<file path="src/rtl/envelope_adsr.sv">
// envelope_adsr: per-voice ADSR amplitude envelope.
// Scales the 16-bit oscillator sample by an 8-bit envelope level that walks
// through attack, decay, sustain and release, stepping once per prescaled tick.
// Optional build macro: ENVELOPE_RETRIGGER_RESET_EN
//   defined   -> a key press from DECAY/SUSTAIN/RELEASE restarts attack from 0
//   undefined -> a key press restarts attack from the current level
module envelope_adsr #(
    parameter int unsigned TICK_DIV = 256
) (
    input  logic        clk,
    input  logic        rst,
    input  logic        gate,
    input  logic [7:0]  attack_rate,
    input  logic [7:0]  decay_rate,
    input  logic [7:0]  sustain_level,
    input  logic [7:0]  release_rate,
    input  logic [15:0] sample_in,
    output logic [15:0] sample_out,
    output logic [7:0]  env_out,
    output logic [2:0]  phase,
    output logic        active
);

    typedef enum logic [2:0] {
        PH_IDLE    = 3'd0,
        PH_ATTACK  = 3'd1,
        PH_DECAY   = 3'd2,
        PH_SUSTAIN = 3'd3,
        PH_RELEASE = 3'd4
    } phase_e;

    // Last prescaler count; 16 bits covers the full legal TICK_DIV range.
    localparam logic [15:0] TICK_LAST = 16'(TICK_DIV - 1);

    // Add with saturation at full scale; the sum is formed 17 bits wide.
    function automatic logic [15:0] sat_add(input logic [15:0] a, input logic [8:0] s);
        logic [16:0] sum;
        sum = {1'b0, a} + {8'h00, s};
        if (sum[16]) begin
            sat_add = 16'hFFFF;
        end else begin
            sat_add = sum[15:0];
        end
    endfunction

    // Subtract with a floor; a borrow or a result at/below the floor yields the floor.
    function automatic logic [15:0] sub_floor(input logic [15:0] a, input logic [8:0] s,
                                              input logic [15:0] floor_v);
        logic [16:0] diff;
        diff = {1'b0, a} - {8'h00, s};
        if (diff[16] || (diff[15:0] <= floor_v)) begin
            sub_floor = floor_v;
        end else begin
            sub_floor = diff[15:0];
        end
    endfunction

    phase_e      phase_q, phase_d;
    logic [15:0] acc_q, acc_d;
    logic        gate_q;
    logic [15:0] cnt_q, cnt_d;
    logic [15:0] sample_q;

    logic        tick_s;
    logic        rise_s;
    logic        fall_s;
    logic [8:0]  att_step_s;
    logic [8:0]  dec_step_s;
    logic [8:0]  rel_step_s;
    logic [15:0] target_s;
    logic [15:0] att_acc_s;
    logic [15:0] dec_acc_s;
    logic [15:0] rel_acc_s;
    logic [23:0] prod_s;

    assign tick_s     = (cnt_q == TICK_LAST);
    assign rise_s     = gate & ~gate_q;
    assign fall_s     = ~gate & gate_q;
    assign att_step_s = {1'b0, attack_rate} + 9'd1;
    assign dec_step_s = {1'b0, decay_rate} + 9'd1;
    assign rel_step_s = {1'b0, release_rate} + 9'd1;
    assign target_s   = {sustain_level, 8'h00};
    assign att_acc_s  = sat_add(acc_q, att_step_s);
    assign dec_acc_s  = sub_floor(acc_q, dec_step_s, target_s);
    assign rel_acc_s  = sub_floor(acc_q, rel_step_s, 16'h0000);
    assign prod_s     = {8'h00, sample_in} * {16'h0000, env_out};

    // Free-running tick prescaler: wraps to 0 after TICK_LAST.
    always_comb begin
        cnt_d = cnt_q + 16'd1;
        if (tick_s) begin
            cnt_d = 16'h0000;
        end else begin
            cnt_d = cnt_q + 16'd1;
        end
    end

    // Envelope FSM: gate edges take priority over the tick step.
    always_comb begin
        phase_d = phase_q;
        acc_d   = acc_q;
        if (rise_s) begin
            phase_d = PH_ATTACK;
`ifdef ENVELOPE_RETRIGGER_RESET_EN
            if ((phase_q == PH_DECAY) || (phase_q == PH_SUSTAIN) || (phase_q == PH_RELEASE)) begin
                acc_d = 16'h0000;
            end else begin
                acc_d = acc_q;
            end
`else
            acc_d = acc_q;
`endif
        end else if (fall_s && ((phase_q == PH_ATTACK) || (phase_q == PH_DECAY) ||
                                (phase_q == PH_SUSTAIN))) begin
            phase_d = PH_RELEASE;
        end else if (tick_s) begin
            case (phase_q)
                PH_ATTACK: begin
                    acc_d = att_acc_s;
                    if (att_acc_s == 16'hFFFF) begin
                        phase_d = PH_DECAY;
                    end else begin
                        phase_d = PH_ATTACK;
                    end
                end
                PH_DECAY: begin
                    acc_d = dec_acc_s;
                    if (dec_acc_s == target_s) begin
                        phase_d = PH_SUSTAIN;
                    end else begin
                        phase_d = PH_DECAY;
                    end
                end
                PH_SUSTAIN: begin
                    acc_d = acc_q;
                end
                PH_RELEASE: begin
                    acc_d = rel_acc_s;
                    if (rel_acc_s == 16'h0000) begin
                        phase_d = PH_IDLE;
                    end else begin
                        phase_d = PH_RELEASE;
                    end
                end
                PH_IDLE: begin
                    acc_d = 16'h0000;
                end
                default: begin
                    phase_d = PH_IDLE;
                    acc_d   = 16'h0000;
                end
            endcase
        end else begin
            phase_d = phase_q;
            acc_d   = acc_q;
        end
    end

    // State, prescaler, gate history and scaled sample registers.
    always_ff @(posedge clk or posedge rst) begin
        if (rst) begin
            phase_q  <= PH_IDLE;
            acc_q    <= 16'h0000;
            gate_q   <= 1'b0;
            cnt_q    <= 16'h0000;
            sample_q <= 16'h0000;
        end else begin
            phase_q  <= phase_d;
            acc_q    <= acc_d;
            gate_q   <= gate;
            cnt_q    <= cnt_d;
            sample_q <= prod_s[23:8];
        end
    end

    assign sample_out = sample_q;
    assign env_out    = acc_q[15:8];
    assign phase      = phase_q;
    assign active     = (phase_q != PH_IDLE);

endmodule

</file>
<file path="config.mk">
export PLATFORM = ihp-sg13g2
export DESIGN_NAME = envelope_adsr
export DESIGN_NICKNAME = d
export VERILOG_FILES = /design/src/rtl/envelope_adsr.sv
export SDC_FILE = /design/constraint.sdc
export NUM_CORES = 1
export LEC_CHECK = 0
export BUFFER_PORTS_ARGS = -buffer_cell sg13g2_buf_2
export CORE_ASPECT_RATIO = 1.2
export CORE_MARGIN = 24
export CORE_UTILIZATION = 51
export DETAILED_ROUTE_END_ITERATION = 7
export GPL_TIMING_DRIVEN = 0
export MAX_ROUTING_LAYER = Metal4
export PLACE_DENSITY_LB_ADDON = 0.12
export SETUP_SLACK_MARGIN = 0.1
export SLEW_MARGIN = 10
export SYNTH_ARGS = -nofsm -noshare
export SYNTH_HDL_FRONTEND = slang
export SYNTH_SLANG_ARGS = --single-unit
</file>
<file path="constraint.sdc">
create_clock -name clk -period 3.4 [get_ports clk]
set_input_delay 0.68 -clock clk [delete_from_list [all_inputs] [get_ports clk]]
set_output_delay 0.68 -clock clk [all_outputs]
set_load 0.02 [all_outputs]
</file>
Word-level counts from Yosys, hierarchy flattened
Index checks and enable logic that the tools add are counted.
{ "totals": {"inputBits": 51, "output_inout_bits": 28, "word_cells": 54, "ff_bits": 52} }
{ "op_classes": {"mux": 12, "n_addsub": 7, "n_reduce_logical": 12, "multipliers": 1, "n_eq_ne": 8, "bitwise": 7, "n_lt_le_gt_ge": 2} }
{ "ops": {"columns": ["cell", "n"], "rows": [
  ["16-bit 2-to-1 mux", 4],
  ["16-bit one-hot mux with 4 select lines", 1],
  ["16-bit by 9-bit subtractor with 17-bit output", 2],
  ["8-bit by 1-bit adder with 9-bit output, second input constant", 3],
  ["16-bit by 8-bit multiplier with 24-bit output", 1],
  ["16-bit by 9-bit adder with 17-bit output", 1],
  ["16-bit by 1-bit adder with 16-bit output, second input constant", 1],
  ["16-bit equality test", 1],
  ["16-bit equality test, second input constant", 1],
  ["16-bit by 8-bit equality test with 1-bit output, second input constant", 1],
  ["16-bit by 1-bit less-or-equal comparator with 1-bit output, second input constant", 1],
  ["16-bit less-or-equal comparator", 1],
  ["16-bit logical NOT", 1],
  ["3-bit 2-to-1 mux", 4],
  ["3-bit one-hot mux with 4 select lines", 1],
  ["3-bit by 2-bit equality test with 1-bit output, second input constant", 2],
  ["3-bit nonzero test", 2],
  ["1-bit inverter", 5],
  ["1-bit logical OR", 4],
  ["4-bit AND reduction", 1],
  ["3-bit by 1-bit equality test with 1-bit output, second input constant", 1],
  ["3-bit equality test, second input constant", 1],
  ["3-bit logical NOT", 1],
  ["3-bit by 1-bit inequality test with 1-bit output, second input constant", 1],
  ["6 further kinds", 7]
]} }

Depth between registers and ports, before layout
Gate-level depths: netlist of run 1.
{ "logic_depth": {"depth_word": 11, "ltp_mapped": 24, "mapped_depth_nobuf": 17} }

Worst setup path after synthesis of run 1
No wires, ideal clock.
{ "synth_timing": {"path_type": "in2reg", "from": "input sample_in[2]", "to": "register sample_q[15], in the netlist sample_out[15]", "setup_ns": 0.128, "stages": 21, "n_path_buf": 4, "path_slack_ns": 0.230, "arrival_time_ns": 3.042, "required_time_ns": 3.272, "path_cell_list": "buf_8 -> nand2_1 -> o21ai_1 -> buf_1 -> xnor2_1 -> nand3_1 -> nand4_1 -> nand4_1 -> mux2_2 -> a22oi_1 -> buf_2 -> a21o_1 -> a221oi_1 -> a21o_2 -> nand3b_1 -> a221oi_1 -> o21ai_1 -> buf_4 -> a21oi_1 -> a21oi_2 -> o21ai_1"} }
{ "synth_between": {"elab_chain_len": 1} }
{ "synth_rtl": {"columns": ["element", "line_no", "source"], "rows": [
  ["start: declaration", "17", "input logic [15:0] sample_in,"],
  ["16-bit by 8-bit multiplier with 24-bit output", "86", "assign prod_s = {8'h00, sample_in} * {16'h0000, env_out};"],
  ["net prod_s[23]", "74", "logic [23:0] prod_s;"],
  ["end signal: assignment", "172", "sample_q <= prod_s[23:8];"],
  ["end: declaration", "62", "logic [15:0] sample_q;"]
]} }
The timed path passes the listed nets, and every way through them passes these cells.
A chain may end at the register's enable or synchronous reset.

Worst setup path after layout of run 1
{ "layout_timing": {"from": "input sample_in[0]", "to": "register sample_q[11], in the netlist sample_out[11]"} }
Same word-level chain as after synthesis.

==> reports/metrics.cfg, run 1 <==
[status]
outcome=complete, but fails checks
violations=negative setup slack

[route]
dr_wl_metal3_mm=16.2
final_antenna_net_count=0
wirelength_mm=42.5
wire_per_inst_microns=23.4
wl_metal4_mm=3.24
vias=11159
viasPerCell=6.16
firstDrtPassIters=7
first_iter_violations=817
drc=0
wl_metal2_mm=23.0

[timing]
slew_viol_final=0
fin_hold_ws_ns=0.280
finalHoldViolCount=0
finalCritPeriodShare_pct=100
setup_slack_ns=-0.0136
relSlewSlack_pct=81.4
period_needed_ns=3.41
setup-violations-final=1
drv_fanout=0
max_freq_ghz=0.293
worstMarginPinSlew_ns=0.467
clock-skew-final_ns=0.0100
grt_setup_unrepaired=true

[final_layout]
fin_util_pct=60.2
nets=1860
drive_above_1_share_pct=13.9
insertedDiodeCount=0
multi_input_area_sq_um=13200
syn_to_final_growth_pct=15.0
register_area_sq_um=2550
n_fill_cell=1985

[synthesis]
netlist_area_sq_um=17900
yosysTopAreaCell=dfrbpq_1
yosys_warnings=1
synth.net_count=1616
ys_top_cells_by_area=dfrbpq_1, xnor2_1, nand2_1
ys_types=37
synth-seq-cells=52
yosys.cell_count.top_type=nand2_1
syn-instance-count=1565
ys_top_cells_by_count=nand2_1, xnor2_1, o21ai_1, nor2_1, buf_1
ys_seq_area_share_pct=14.2
syn_avg_cell_area_sq_um=11.4
synth-main-ff-cell=dfrbpq_1
synth_top_cell_area_share_pct=14.2

[clock_network]
cts.reportedPaths.clkPinSlew_ns=0.04
clk_latency_ns=0.19
root_buffer=buf_8
htree_levels=3
cts_sinks=52
cts_tree=built
clock_path_buffers=2
cts_buffers=9

[setup_path]
critPathCaptureType=register
cp_max_fo=5
cp-start-kind=input port
critPathKind=input port to register
cp.arrival_ns=3.47
required_ns=3.46

[power_and_ir_drop]
irDropWorstVdd_uv=5560
power_mw=1.88
power_leakage_nw=965
powerDensity_nw_per_um2=91.3

[floorplan]
die_x_microns=219
io_pins=79
well_tap_count=0
rows=53
die_area_sq_um=55500
fp.coreArea_sq_um=34200
die_y_microns=253
start_util_pct=52.3

[grt]
grt_busiest_layer=Metal2
grt.overflow.total=0
antenna_found_initial=0
gr-usage-metal3_pct=13.8
grt_pass1_vias=10504
grt_usage_pct=13.7
grt_start_max_net_pins=9
use_metal4_pct=0.571
grt_pass1_wl_mm=66.0
grt_util_metal2_pct=26.8

[placement]
routabilityCongestion=0.620
dpl_worst_slack_ns=-0.815
port_buffers=58
hpwlAfterDp_mm=33.6

[run]
cap_viol_max_count=0

[hold_path]
hold_path.class=register to register

## flip-flops by register name, summed over array words and instances (netlist names)
register    count
phase           3
acc_q          16
sample_out     16
gate_q          1
cnt_q          16
## cell type report
type | count | share of cell area (%)
clock buffer | 9 | 1.03
buffer | 180 | 10.4
multi-input combinational | 1278 | 64.2
timing repair buffer | 233 | 10.3
sequential | 52 | 12.4
inverter | 55 | 1.47
clock inverter | 4 | 0.106
## per-stage QoR
stage,area [sq um],instances,setup TNS (ns)
after floorplan,17900,1565,0
after global placement,18400,1623,-3.01
after detailed placement,19000,1698,-11.78
after CTS,20200,1784,0
after global routing,20600,1811,-1.03
final,20600,1811,-0.0136
## cells in the final DEF (no fill, tap or decap), drive strengths merged
cell type / count
a21o: 30
a21oi: 91
a221oi: 29
a22oi: 51
and2: 47
and3: 10
and4: 3
buf: 422
dfrbpq: 52
inv: 59
mux2: 14
nand2: 233
nand2b: 37
nand3: 48
nand3b: 7
nand4: 34
nor2: 116
nor2b: 39
nor3: 41
nor4: 12
o21ai: 145
or2: 33
or3: 6
or4: 5
xnor2: 168
xor2: 79
## layer usage
layer / up-vias / part of all wire [%]
Metal5: - / 0
Metal4: 0 / 7.6
Metal3: 444 / 38
Metal2: 4981 / 54
Metal1: 5734 / -
## kinds of logic after synthesis
kind of cell	synth area share (%)
AO/OA/AOI/OAI	19.7
flip-flops	14.2
multiplexers	1.43
AND/OR/NAND/NOR	31.8
buffers and inverters	12.9
XOR/XNOR	20.0
## power by group
| group | internal (mW) | total, mW | switching (mW) |
|---|---|---|---|
| registers | 0.871 | 0.879 | 0.00711 |
| logic | 0.271 | 0.615 | 0.344 |
| clock network | 0.199 | 0.388 | 0.188 |
| total | 1.34 | 1.88 | 0.539 |
## critical path, cell delays in order
cell and delay [ns]:
buf_16 0.06, buf_16 0.07, buf_16 0.07, buf_2 0.08, buf_1 0.08, nand2_1 0.05
xor2_1 0.17, a22oi_1 0.10, or4_1 0.20, or4_1 0.23, nand2_1 0.05, mux2_2 0.12
a22oi_1 0.06, buf_2 0.10, a21o_1 0.13, a221oi_1 0.23, a21o_2 0.19, nand3b_1 0.09
buf_4 0.11, a221oi_1 0.19, buf_1 0.12, buf_1 0.07, buf_1 0.07, buf_1 0.07
xnor2_1 0.09
## repair_timing
action,CTS,global route
hold buffers,0,0
setup buffers,73,27
pin swaps,57,46
resized for setup,89,37
endpoints found under the setup margin,30,25
## worst paths after layout
| path | start | endpoint | slack (ns) | cells past startpoint |
|---|---|---|---|---|
| max | sample_in[0] | sample_out[11] | -0.01 | 25 |
| min reg2reg | cnt_q[6] | cnt_q[6] | 0.28 | 1 |
| min in group asynchronous | rst | sample_out[9] | 1.06 | 3 |
| max reg2reg | acc_q[13] | sample_out[11] | 0.03 | 27 |
| min | cnt_q[6] | cnt_q[6] | 0.28 | 1 |
| max in group asynchronous | rst | acc_q[8] | 1.63 | 5 |
Power figures use the tool's default switching activity.
==> inputs of run 2 (changes only) <==
- ABC_AREA: unset -> 1
==> run 2 against run 1 <==
  * The flow now finishes without violations
  * Utilization shrank 2.0 points
  * Register-to-register slack improved by 0.43 ns
  * Via count decreased by 27%
  * Wire length decreased by 31%
  * Synthesized cell count fell by 15%
  * Count of clock-buffer cells in the layout stayed put
  * Clock power fell by 7.0%
  * Power increased by 70%
  * Sequential share of layout area rose by 3.2 points
  * Clock skew decreased by 0.0041 ns
  * Critical path depth up 4
  * Highest routed layer unchanged
==> reports/metrics.cfg, run 2 <==
[status]
outcome=finished, final reports clean

[synthesis]
netlist_area_sq_um=14700
synth_top_cell_area_share_pct=17.3
ys_top_cells_by_count=nand2_1, inv_1, xnor2_1, nor2_1, a21oi_1
yosysTopAreaCell=dfrbpq_1
ys_top_cells_by_area=dfrbpq_1, nand2_1, xnor2_1
synth.net_count=1386
ys_types=35
yosys_warnings=1
syn-instance-count=1335
synth-main-ff-cell=dfrbpq_1
synth-seq-cells=52
yosys.cell_count.top_type=nand2_1
ys_seq_area_share_pct=17.3
syn_avg_cell_area_sq_um=11.0

[setup_path]
cp-start-kind=input port
cp.arrival_ns=3.20
critPathCaptureType=register
critPathKind=input port to register
cp_max_fo=8
r2r_slack_ns=0.46
slowest_stage=nand2b_2
slowest_delay_ns=0.15
required_ns=3.47

[placement]
dp_cells=1434
hpwlAfterDp_mm=24.7
routabilityCongestion=0.629
port_buffers=62

[timing]
grt_setup_unrepaired=true
finalHoldViolCount=0
clock-skew-final_ns=0.00594
relSlewSlack_pct=68.6
setup-violations-final=0
finalCritPeriodShare_pct=92.1
worstMarginPinSlew_ns=0.788
slew_viol_final=0
drv_fanout=0
max_freq_ghz=0.319
period_needed_ns=3.13

[power_and_ir_drop]
power_leakage_nw=810
power_mw=3.20
powerDensity_nw_per_um2=196
irDropWorstVdd_uv=9210

[final_layout]
drive_above_1_share_pct=15.1
syn_to_final_growth_pct=10.9
final_cell_mix=nand2_1, inv_1, xnor2_1
instances_no_fill=1489
nets=1538
insertedDiodeCount=0
layout.cells.most_common=nand2_1

[route]
wirelength_mm=29.3
first_iter_violations=405
wire_per_inst_microns=19.7
drc=0
vias=8113
viasPerCell=5.45
final_antenna_net_count=0
firstDrtPassIters=4

[clock_network]
cts.reportedPaths.clkPinSlew_ns=0.03
root_buffer=buf_8
htree_levels=3
clk_latency_ns=0.19
cts_buffers=9
cts_tree=built
clock_path_buffers=2
cts_sinks=52

[hold_path]
hold_path.class=register to register

[floorplan]
rows=48
well_tap_count=0
io_pins=79
fp.coreArea_sq_um=28100
die_y_microns=234
die_area_sq_um=47600
die_x_microns=203
start_util_pct=52.4

[grt]
antenna_found_initial=0
grt_pass1_wl_mm=46.5
grt_pass1_vias=7874
grt.overflow.total=0
grt_usage_pct=11.3
grt_start_max_net_pins=9

[run]
cap_viol_max_count=0

## run 2: cell types whose count changed in the layout (fill, tap and decap cells not counted), sizes merged, moves of 29 or more
cell	change
a22oi	-36
and2	-40
buf	-219
inv	+115
nand2	+116
nand3	+30
nand4	-30
o21ai	-95
or2	-29
xnor2	-32
## run 2: worst max-delay path, delay by kind of cell
kind	cells	cell delay (ns)
XOR/XNOR	1	0.13
buffers and inverters	5	0.38
AO/OA/AOI/OAI	9	0.72
AND/OR/NAND/NOR	14	1.29
## run 2: per-layer routing
layer | track usage (%) | wire, microns
Metal4 | 0.306 | 1470
Metal3 | 12.1 | 11600
Metal5 | - | 0
Metal2 | 21.3 | 16200
## run 2: final cells by class
| cell class | instances | area (sq um) |
|---|---|---|
| fill | 1691 | 11800 |
| multi-input combinational | 1060 | 10500 |
| sequential | 52 | 2550 |
| timing repair buffer | 141 | 1270 |
| inverter | 170 | 982 |
| buffer | 53 | 842 |
| clock buffer | 9 | 212 |
| clock inverter | 4 | 21.8 |
## run 2: repair_timing
action / CTS / global route
gates resized for setup: 4 / 39
setup buffers: 7 / 35
pin swaps: 5 / 31
hold buffers: 0 / 0
setup endpoints to repair: 10 / 22
## run 2: final timing paths
path,startpoint,endpoint,cells past startpoint
max,attack_rate[1],phase[0],29
min,cnt_q[0],cnt_q[0],1
max reg2reg,acc_q[12],sample_out[14],25
min reg2reg,cnt_q[0],cnt_q[0],1
max in group asynchronous,rst,acc_q[2],5
min in group asynchronous,rst,cnt_q[7],4
## run 2: cells by family after synthesis
group,Yosys count,share of synthesized area [%]
AND/OR/NAND/NOR,655,36.4
buffers and inverters,223,12.1
XOR/XNOR,217,21.4
AO/OA/AOI/OAI,188,12.8
flip-flops,52,17.3
## run 2: stage by stage
stage | setup WS, ns | util [%] | TNS, ns | area [sq um] | hold slack (ns)
after floorplan | 0.568 | - | 0 | 14700 | 0.248
after global placement | 0.149 | 54.4 | 0 | 15300 | 0.257
after detailed placement | -0.295 | 55.4 | -2.45 | 15600 | 0.261
after CTS | 0.102 | 56.4 | 0 | 15900 | 0.272
after global routing | 0.0672 | 58.2 | 0 | 16400 | 0.282
final | 0.268 | 58.2 | 0 | 16400 | 0.265
## run 2: report_power, final
part / switching (mW) / internal, mW / total [mW]
clock network: 0.162 / 0.198 / 0.361
logic: 1.01 / 0.797 / 1.81
registers: 0.0287 / 1.00 / 1.03
total: 1.20 / 2.00 / 3.20
==> inputs of run 3 (changes only) <==
- ABC_AREA: 1 -> unset
- RECOVER_POWER: unset -> 50
==> run 3 against run 2 <==
  * The run now ends with negative setup slack unresolved
  * Utilization grew 1.9 points
  * Non-clock buffer count grew 219
  * Highest routed layer unchanged
  * Flip-flop and latch count unchanged
  * Critical path depth down 4
  * Combinational power shrank 67%
  * Global-route usage is 2.4 points higher
  * Via count grew 38%
  * Sequential power down 15%
  * Maximum frequency is 7.9% lower
  * Register-to-register slack got worse by 0.41 ns
==> reports/metrics.cfg, run 3 (synthesized netlist as in run 1, its figures left out) <==
[status]
outcome=complete, but fails checks
violations=negative setup slack

[setup_path]
critical_path.most_common_cell=buf_1
slowest_stage=or4_1
slowest_delay_ns=0.23
cp-start-kind=input port
required_ns=3.46
cp_max_fo=5
critPathKind=input port to register
cp.arrival_ns=3.46
critPathCaptureType=register

[power_and_ir_drop]
irDropWorstVdd_uv=5580
power_leakage_nw=964
swShare_pct=28.7
p_sw_mw=0.537
seq_power_share_pct=46.9
powerDensity_nw_per_um2=91.0
power_mw=1.87
p_int_mw=1.33
clockPowerShare_pct=20.7
p_comb_share_pct=32.4

[timing]
setup-violations-final=1
slew_viol_final=0
finalCritPeriodShare_pct=100
period_needed_ns=3.40
worstMarginPinSlew_ns=0.466
finalHoldViolCount=0
clock-skew-final_ns=0.0101
setup_slack_ns=-0.000616
grt_setup_unrepaired=true
max_freq_ghz=0.294
relSlewSlack_pct=81.4
drv_fanout=0
fin_tns_setup_ns=-0.000616

[floorplan]
fp.coreArea_sq_um=34200
die_area_sq_um=55500
die_y_microns=253
rows=53
well_tap_count=0
io_pins=79
start_util_pct=52.3
die_x_microns=219

[grt]
grt_pass1_vias=10504
grt_pass1_wl_mm=66.0
antenna_found_initial=0
grt.overflow.total=0
grt_start_max_net_pins=9
grt_usage_pct=13.7

[final_layout]
nets=1860
insertedDiodeCount=0
final_cell_area_sq_um=20500
instances_no_fill=1811
n_fill_cell=1996
drive_above_1_share_pct=12.4
syn_to_final_growth_pct=14.7
layout.cells.most_common=buf_1
final_cell_mix=buf_1, nand2_1, xnor2_1

[route]
wl_metal2_mm=22.9
vias=11176
final_antenna_net_count=0
firstDrtPassIters=5
viasPerCell=6.17
highest_layer=Metal4
dr_wl_metal3_mm=16.2
wire_per_inst_microns=23.5
drc=0
wl_metal4_mm=3.39
wirelength_mm=42.5
first_iter_violations=834

[clock_network]
cts_sinks=52
clk_latency_ns=0.19
root_buffer=buf_8
htree_levels=3
clock_path_buffers=2
cts_buffers=9
cts_tree=built
cts.reportedPaths.clkPinSlew_ns=0.04

[hold_path]
hold_path.class=register to register

[placement]
place_area_sq_um=19000
dp_cells=1698
hpwlAfterDp_mm=33.6
port_buffers=58
routabilityCongestion=0.620

[run]
cap_viol_max_count=0

## run 3: changes by cell type in the layout (fill, tap and decap cells not counted), sizes merged, moves of 17 or more
cell    change
buf       +219
nand2     -116
inv       -115
o21ai      +95
and2       +40
a22oi      +36
xnor2      +32
nand3      -30
nand4      +30
or2        +29
nor3       +23
a221oi     +19
a21o       +17
## run 3: what timing repair did
item	in CTS	in global routing
gates resized for setup	89	37
endpoints found under the setup margin	30	25
cloned	0	0
pin swaps	57	46
hold buffers	0	0
setup buffers	73	27
## run 3: final timing paths
| kind | slack [ns] | start | depth (start not counted) | endpoint |
|---|---|---|---|---|
| hold / removal | 0.28 | cnt_q[6] | 1 | cnt_q[6] |
| max in group asynchronous | 1.61 | rst | 5 | acc_q[6] |
| min in group asynchronous | 1.06 | rst | 3 | sample_out[9] |
| setup / recovery | -0.0006 | sample_in[0] | 25 | sample_out[11] |
| setup reg to reg | 0.05 | acc_q[13] | 27 | sample_out[11] |
| hold reg to reg | 0.28 | cnt_q[6] | 1 | cnt_q[6] |
## run 3: final cells by class
| cell class | instances | area, sq um | share of cell area [%] |
|---|---|---|---|
| Clock inverter | 4 | 21.8 | 0.106 |
| Buffer | 180 | 2150 | 10.5 |
| Timing Repair Buffer | 233 | 2080 | 10.1 |
| Inverter | 55 | 303 | 1.47 |
| Sequential cell | 52 | 2550 | 12.4 |
| Multi-Input combinational cell | 1278 | 13200 | 64.4 |
| Clock buffer | 9 | 212 | 1.03 |
## run 3: per-layer routing
metal,global-route usage [%],vias up
Metal1,-,5736
Metal2,26.8,4977
Metal3,13.8,463
Metal4,0.571,0
Metal5,-,-
## run 3: worst max-delay path: cells and delay by family
kind | cells | cell delay [ns]
buffers and inverters | 11 | 0.90
AO/OA/AOI/OAI | 6 | 0.88
AND/OR/NAND/NOR | 5 | 0.62
XOR/XNOR | 2 | 0.26
multiplexers | 1 | 0.12
## run 3: power groups by stage
stage	Combinational, mW	Sequential [mW]	Clock [mW]
final	0.606	0.878	0.386
after CTS	0.597	0.878	0.402
after global placement	0.540	0.888	0
after detailed placement	0.560	0.887	0
after floorplan	0.384	0.915	0
after global routing	0.667	0.880	0.428
## run 3: stage by stage
step                      setup WS, ns  util, %  hold slack [ns]
after floorplan                  0.230        -            0.255
after global placement          -0.429     53.9            0.266
after detailed placement        -0.815     55.5            0.274
after CTS                       0.0739     59.0            0.284
after global routing            -0.221     60.0            0.294
final                        -0.000616     60.0            0.280
